`src/rtl/wheel_velocity.sv`:
```
// +-----------------------------------------------------------------------------
// | Module      : wheel_velocity
// | Description : Mecanum inverse kinematics (vx, vy, wz) -> w1..w4 through one
// |               shared signed multiplier. Optional macro WHEEL_VELOCITY_SAT_FLAG_EN
// |               adds the WHEEL_VELOCITY_Sat_Out saturation flag.
// | Revision    : 1.0 - initial release
// +-----------------------------------------------------------------------------
`default_nettype none

module wheel_velocity #(
  parameter int DATAWIDTH_N  = 32,
  parameter int FRACTIONAL_Q = 15,
  parameter int INV_R        = 819200,
  parameter int K_LXLY       = 6554
) (
  input  logic                   WHEEL_VELOCITY_CLOCK_50,
  input  logic                   WHEEL_VELOCITY_Reset_InLow,
  input  logic                   WHEEL_VELOCITY_Start_In,
  input  logic [DATAWIDTH_N-1:0] WHEEL_VELOCITY_VX_InBus,
  input  logic [DATAWIDTH_N-1:0] WHEEL_VELOCITY_VY_InBus,
  input  logic [DATAWIDTH_N-1:0] WHEEL_VELOCITY_WZ_InBus,
  output logic                   WHEEL_VELOCITY_Busy_Out,
  output logic                   WHEEL_VELOCITY_Done_Out,
  output logic [DATAWIDTH_N-1:0] WHEEL_VELOCITY_W1_OutBus,
  output logic [DATAWIDTH_N-1:0] WHEEL_VELOCITY_W2_OutBus,
  output logic [DATAWIDTH_N-1:0] WHEEL_VELOCITY_W3_OutBus,
`ifdef WHEEL_VELOCITY_SAT_FLAG_EN
  output logic [DATAWIDTH_N-1:0] WHEEL_VELOCITY_W4_OutBus,
  output logic                   WHEEL_VELOCITY_Sat_Out
`else
  output logic [DATAWIDTH_N-1:0] WHEEL_VELOCITY_W4_OutBus
`endif
);

  localparam int c_PW = 2 * DATAWIDTH_N;
  localparam int c_SW = DATAWIDTH_N + 2;
  localparam logic signed [DATAWIDTH_N-1:0] c_MAX   = {1'b0, {(DATAWIDTH_N-1){1'b1}}};
  localparam logic signed [DATAWIDTH_N-1:0] c_MIN   = {1'b1, {(DATAWIDTH_N-1){1'b0}}};
  localparam logic signed [DATAWIDTH_N-1:0] c_INV_R = DATAWIDTH_N'(INV_R);
  localparam logic signed [DATAWIDTH_N-1:0] c_K     = DATAWIDTH_N'(K_LXLY);

  typedef enum logic [2:0] {
    S_IDLE  = 3'd0,
    S_MUL_K = 3'd1,
    S_SUM   = 3'd2,
    S_MUL1  = 3'd3,
    S_MUL2  = 3'd4,
    S_MUL3  = 3'd5,
    S_MUL4  = 3'd6
  } state_t;

  state_t r_state, w_next;

  logic signed [DATAWIDTH_N-1:0] r_vx, r_vy, r_wz, r_a;
  logic signed [DATAWIDTH_N-1:0] r_s1, r_s2, r_s3, r_s4;
  logic signed [DATAWIDTH_N-1:0] r_t1, r_t2, r_t3;
  logic [DATAWIDTH_N-1:0]        r_w1, r_w2, r_w3, r_w4;
  logic                          r_busy, r_done;

  logic signed [DATAWIDTH_N-1:0] w_mul_a, w_mul_b, w_mul_sat;
  logic signed [c_PW-1:0]        w_prod, w_shift;
  logic                          w_mul_ovf;
  logic signed [c_SW-1:0]        w_sum1, w_sum2, w_sum3, w_sum4;
  logic                          w_sum_ovf;
  logic                          w_accept;

  function automatic logic sum_ovf(input logic signed [c_SW-1:0] s);
    return !((&s[c_SW-1:DATAWIDTH_N-1]) || !(|s[c_SW-1:DATAWIDTH_N-1]));
  endfunction

  function automatic logic [DATAWIDTH_N-1:0] sum_sat(input logic signed [c_SW-1:0] s);
    if (sum_ovf(s)) return s[c_SW-1] ? c_MIN : c_MAX;
    return s[DATAWIDTH_N-1:0];
  endfunction

  // The single multiplier: operand pair chosen by the current state.
  always_comb begin
    w_mul_a = r_wz;
    w_mul_b = c_K;
    case (r_state)
      S_MUL1:  begin w_mul_a = r_s1; w_mul_b = c_INV_R; end
      S_MUL2:  begin w_mul_a = r_s2; w_mul_b = c_INV_R; end
      S_MUL3:  begin w_mul_a = r_s3; w_mul_b = c_INV_R; end
      S_MUL4:  begin w_mul_a = r_s4; w_mul_b = c_INV_R; end
      default: ;
    endcase
  end

  assign w_prod    = c_PW'(w_mul_a) * c_PW'(w_mul_b);
  assign w_shift   = w_prod >>> FRACTIONAL_Q;
  assign w_mul_ovf = !((&w_shift[c_PW-1:DATAWIDTH_N-1]) || !(|w_shift[c_PW-1:DATAWIDTH_N-1]));
  assign w_mul_sat = w_mul_ovf ? (w_shift[c_PW-1] ? c_MIN : c_MAX) : w_shift[DATAWIDTH_N-1:0];

  assign w_sum1    = c_SW'(r_vx) - c_SW'(r_vy) - c_SW'(r_a);
  assign w_sum2    = c_SW'(r_vx) + c_SW'(r_vy) + c_SW'(r_a);
  assign w_sum3    = c_SW'(r_vx) + c_SW'(r_vy) - c_SW'(r_a);
  assign w_sum4    = c_SW'(r_vx) - c_SW'(r_vy) + c_SW'(r_a);
  assign w_sum_ovf = sum_ovf(w_sum1) | sum_ovf(w_sum2) | sum_ovf(w_sum3) | sum_ovf(w_sum4);

  assign w_accept  = (r_state == S_IDLE) && WHEEL_VELOCITY_Start_In;

  always_ff @(posedge WHEEL_VELOCITY_CLOCK_50) begin
    if (!WHEEL_VELOCITY_Reset_InLow) r_state <= S_IDLE;
    else                             r_state <= w_next;
  end

  always_comb begin
    w_next = r_state;
    case (r_state)
      S_IDLE:  if (WHEEL_VELOCITY_Start_In) w_next = S_MUL_K;
      S_MUL_K: w_next = S_SUM;
      S_SUM:   w_next = S_MUL1;
      S_MUL1:  w_next = S_MUL2;
      S_MUL2:  w_next = S_MUL3;
      S_MUL3:  w_next = S_MUL4;
      S_MUL4:  w_next = S_IDLE;
      default: w_next = S_IDLE;
    endcase
  end

  always_ff @(posedge WHEEL_VELOCITY_CLOCK_50) begin
    if (!WHEEL_VELOCITY_Reset_InLow) begin
      r_vx <= '0; r_vy <= '0; r_wz <= '0; r_a <= '0;
      r_s1 <= '0; r_s2 <= '0; r_s3 <= '0; r_s4 <= '0;
      r_t1 <= '0; r_t2 <= '0; r_t3 <= '0;
      r_w1 <= '0; r_w2 <= '0; r_w3 <= '0; r_w4 <= '0;
      r_busy <= 1'b0;
      r_done <= 1'b0;
    end else begin
      r_done <= 1'b0;
      case (r_state)
        S_IDLE: if (w_accept) begin
          r_vx   <= WHEEL_VELOCITY_VX_InBus;
          r_vy   <= WHEEL_VELOCITY_VY_InBus;
          r_wz   <= WHEEL_VELOCITY_WZ_InBus;
          r_busy <= 1'b1;
        end
        S_MUL_K: r_a  <= w_mul_sat;
        S_SUM: begin
          r_s1 <= sum_sat(w_sum1);
          r_s2 <= sum_sat(w_sum2);
          r_s3 <= sum_sat(w_sum3);
          r_s4 <= sum_sat(w_sum4);
        end
        S_MUL1:  r_t1 <= w_mul_sat;
        S_MUL2:  r_t2 <= w_mul_sat;
        S_MUL3:  r_t3 <= w_mul_sat;
        // All four outputs commit together so partial results are never visible.
        S_MUL4: begin
          r_w1   <= r_t1;
          r_w2   <= r_t2;
          r_w3   <= r_t3;
          r_w4   <= w_mul_sat;
          r_done <= 1'b1;
          r_busy <= 1'b0;
        end
        default: ;
      endcase
    end
  end

`ifdef WHEEL_VELOCITY_SAT_FLAG_EN
  logic r_sat_sticky, r_sat_out;

  always_ff @(posedge WHEEL_VELOCITY_CLOCK_50) begin
    if (!WHEEL_VELOCITY_Reset_InLow) begin
      r_sat_sticky <= 1'b0;
      r_sat_out    <= 1'b0;
    end else begin
      case (r_state)
        S_IDLE:  if (w_accept) r_sat_sticky <= 1'b0;
        S_SUM:   r_sat_sticky <= r_sat_sticky | w_sum_ovf;
        S_MUL4:  r_sat_out    <= r_sat_sticky | w_mul_ovf;
        default: r_sat_sticky <= r_sat_sticky | w_mul_ovf;
      endcase
    end
  end

  assign WHEEL_VELOCITY_Sat_Out = r_sat_out;
`endif

  assign WHEEL_VELOCITY_Busy_Out  = r_busy;
  assign WHEEL_VELOCITY_Done_Out  = r_done;
  assign WHEEL_VELOCITY_W1_OutBus = r_w1;
  assign WHEEL_VELOCITY_W2_OutBus = r_w2;
  assign WHEEL_VELOCITY_W3_OutBus = r_w3;
  assign WHEEL_VELOCITY_W4_OutBus = r_w4;

endmodule

`default_nettype wire

```
`config.mk`:
```
export PLATFORM = asap7
export DESIGN_NAME = wheel_velocity
export DESIGN_NICKNAME = d
export VERILOG_FILES = /design/src/rtl/wheel_velocity.sv
export SDC_FILE = /design/constraint.sdc
export NUM_CORES = 2
export LEC_CHECK = 0
export BUFFER_PORTS_ARGS = -buffer_cell BUFx2_ASAP7_75t_R
export CAP_MARGIN = 40
export CORE_AREA = 1 1 42.7 42.9
export CORNER = BC
export CTS_BUF_LIST = BUFx8_ASAP7_75t_R
export CTS_CLUSTER_DIAMETER = 8
export DETAILED_ROUTE_END_ITERATION = 6
export DIE_AREA = 0 0 43.7 43.9
export PLACE_DENSITY_LB_ADDON = 0.25
export RECOVER_POWER = 100
export SETUP_SLACK_MARGIN = 15.0
export SYNTH_ARGS = -nofsm -noshare
export SYNTH_HDL_FRONTEND = slang
export SYNTH_SLANG_ARGS = --single-unit
export TNS_END_PERCENT = 10
```
`constraint.sdc`:
```
# times in ps, capacitances in fF
create_clock -name WHEEL_VELOCITY_CLOCK_50 -period 1330 [get_ports WHEEL_VELOCITY_CLOCK_50]
set_input_delay 266 -clock WHEEL_VELOCITY_CLOCK_50 [delete_from_list [all_inputs] [get_ports WHEEL_VELOCITY_CLOCK_50]]
set_output_delay 266 -clock WHEEL_VELOCITY_CLOCK_50 [all_outputs]
set_load 1 [all_outputs]
```
==> results.toml <==
[outcome]
run_status = "complete, but fails checks"
violations = "max-capacitance violations, max-slew violations"

[critical_path]
r2r-start = "r_state[2]"
worstSetupPathType = "reg2reg"
cp.arrival_ps = 1283
path_max_fanout = 51
start_kind = "register"
crit_path_max_incr_delay_ps = 95
critPathCaptureType = "register"
critPathLaunch = "r_state[2]"
path_buf_inv = 4
worst_ep_required_time_ps = 1396
path_delay_family = "simple AND/OR/NAND/NOR gates"
cp_slowest_cell = "FAx1"

[job]
max_cap_viol_count = 3

[synth]
yosysTopAreaCell = "DFFHQNx1"
ys_warn_count = 1
synth-seq-cells = 485
synth-main-ff-cell = "DFFHQNx1"
synthArstFlopShare_pct = 0
ys_seq_area_share_pct = 21.6
synth_top_area_share_pct = 21.6
synth.most_common_cell = "INVx1"
syn_area_um2 = 656
synth_top_cells_by_count = "711 x INVx1, 543 x NAND2x1, 493 x OA211x2"
synth_nets = 5703
ys_types = 56
syn_area_per_cell_um2 = 0.121
synthCells = 5420
yosys-top-cells-area = "DFFHQNx1 22%, OA211x2 8.8%, XNOR2x2 8.7%, NAND2x1 7.2%, FAx1 5.7%"

[place]
hpwl_mm = 12.8
gp_congestion = 0.584
portBuffers = 228
placed_area_um2 = 661

[drt]
drt_iter0_drc = 1639
viasPerCell = 8.04
via_count = 46900
routed_wl_mm = 16.1
drc = 0
drtAntennaViolNets = 0
routedWlPerCell_um = 2.76
first_pass_iters = 4

[cts]
ctsResizeCount = 0
cts_setup_buffers = 0
cts_sinks = 485
tritoncts = "built"
root_buffer = "BUFx8"
htree_levels = 3
cts_buffers = 66
cts_hold_buf = 0
clk_latency_ps = 78
clk_pin_slew_ps = 12
cts_buffer_depth = 3

[pwr]
power.internal_w = 0.00234
powerDensity_nw_per_um2 = 5980
power.leakage_nw = 492
ir_worst_vdd_uv = 2460
combinationalPowerShare_pct = 70.9
power.share.sequential_pct = 17.1
p_switching_w = 0.00171
power_frac_clock_pct = 11.9
switching_share_pct = 42.2

[sta]
slew_headroom_pct = -40.7
worst_slew_pin_slew_ps = 450
rsz0062_at_grt = "no"
period_needed_ps = 1217
worst_clock_skew_ps = 9.72
fmax_mhz = 822
setup_viol = 0
drv_slew = 329
hold_viol_final = 0
period_share_pct = 91.5
fin_setup_tns_ps = 0

[floorplan]
start_util_pct = 37.9
fp.dieW_um = 43.7
dieArea_um2 = 1920
die_height_um = 43.9
pin_count = 229
rows = 154
core_area_um2 = 1730

[cells_and_area]
drive_above_1_share_pct = 41.1
diodes = 0
nets = 5694
syn_to_final_growth_pct = 3.34
fin_area_um2 = 677

[min_path]
hold_path.class = "reg2reg"
hp-start = "r_s4[23]"

[global_routing]
track_usage_pct = 9.77
grt_pass1_wl_mm = 24.0
grt_pass1_vias = 41300
overflow = 0
grt_max_degree = 138
logic make-up after synthesis:
| kind of cell | count (synthesis) | synth area share, % |
|---|---|---|
| simple gates | 1579 | 21.8 |
| compound gates | 1398 | 25.2 |
| buf+inv | 1044 | 8.59 |
| xor+xnor | 563 | 13.8 |
| flops | 485 | 21.6 |
| fa+ha+maj | 351 | 9.07 |
stage by stage:
stage,util [%],instances,total power (W),hold slack (ps),setup WS (ps)
after floorplan,-,5420,0.00332,39.8,411
after global placement,38.2,5722,0.00357,41.5,150
after detailed placement,38.2,5725,0.00358,41.6,147
after CTS,39.1,5836,0.00406,42.4,161
after global routing,39.1,5840,0.00420,42.8,74.8
final,39.1,5840,0.00405,42.2,113
worst reg2reg max path: cells and delay by family, from the launching register on:
kind	cells	stage delay [ps]
buffers and inverters	4	182
AOI/OAI and AO/OA	11	265
DFF	1	74
xor gates and xnor gates	4	159
and+or+nand+nor	8	370
adders and majority gates	3	163
power groups by stage:
stage	Combinational [W]	Clock (W)	Sequential, W
floorplan	0.00266	0	0.000664
global placement	0.00286	0	0.000711
detailed placement	0.00287	0	0.000710
CTS	0.00287	0.000489	0.000694
global route	0.00299	0.000510	0.000698
finish	0.00287	0.000484	0.000694
metal layers:
layer	wire length, µm	up-vias	GRT usage, %
M1	-	18000	-
M2	7170	26500	25.6
M3	7370	2264	18.3
M4	1300	200	2.45
M5	288	2	1.42
M6	1	0	0
M7	0	-	0
final timing paths:
| kind | endpoint | slack, ps | cells after the start |
|---|---|---|---|
| setup / recovery | r_t3[30] | 113 | 30 |
| setup reg to reg | r_t3[30] | 113 | 30 |
| hold reg to reg | r_s4[23] | 42 | 1 |
| hold / removal | r_s4[23] | 42 | 1 |
placed cells by master (no fill, tap or decap), types with 114 or more instances in the layout:
| master | instances |
|---|---|
| XNOR2x2 | 356 |
| DFFHQNx1 | 485 |
| MAJx2 | 167 |
| OA211x2 | 493 |
| AO21x1 | 352 |
| FAx1 | 184 |
| NAND2x1 | 543 |
| NOR2x1 | 118 |
| OR2x2 | 130 |
| AND3x1 | 188 |
| XOR2x2 | 201 |
| INVx1 | 729 |
| AND2x2 | 331 |
| BUFx2 | 240 |
| OA21x2 | 114 |
cell type report:
type	count	area, µm²
clock buffers	73	12.8
clock inverters	38	2.96
fillers	8590	1050
inverters	714	31.3
multi-input cells	3891	458
flip-flops and latches	485	141
well taps	386	11.3
repair buffers	253	19.7
Power figures use the tool's default switching activity.
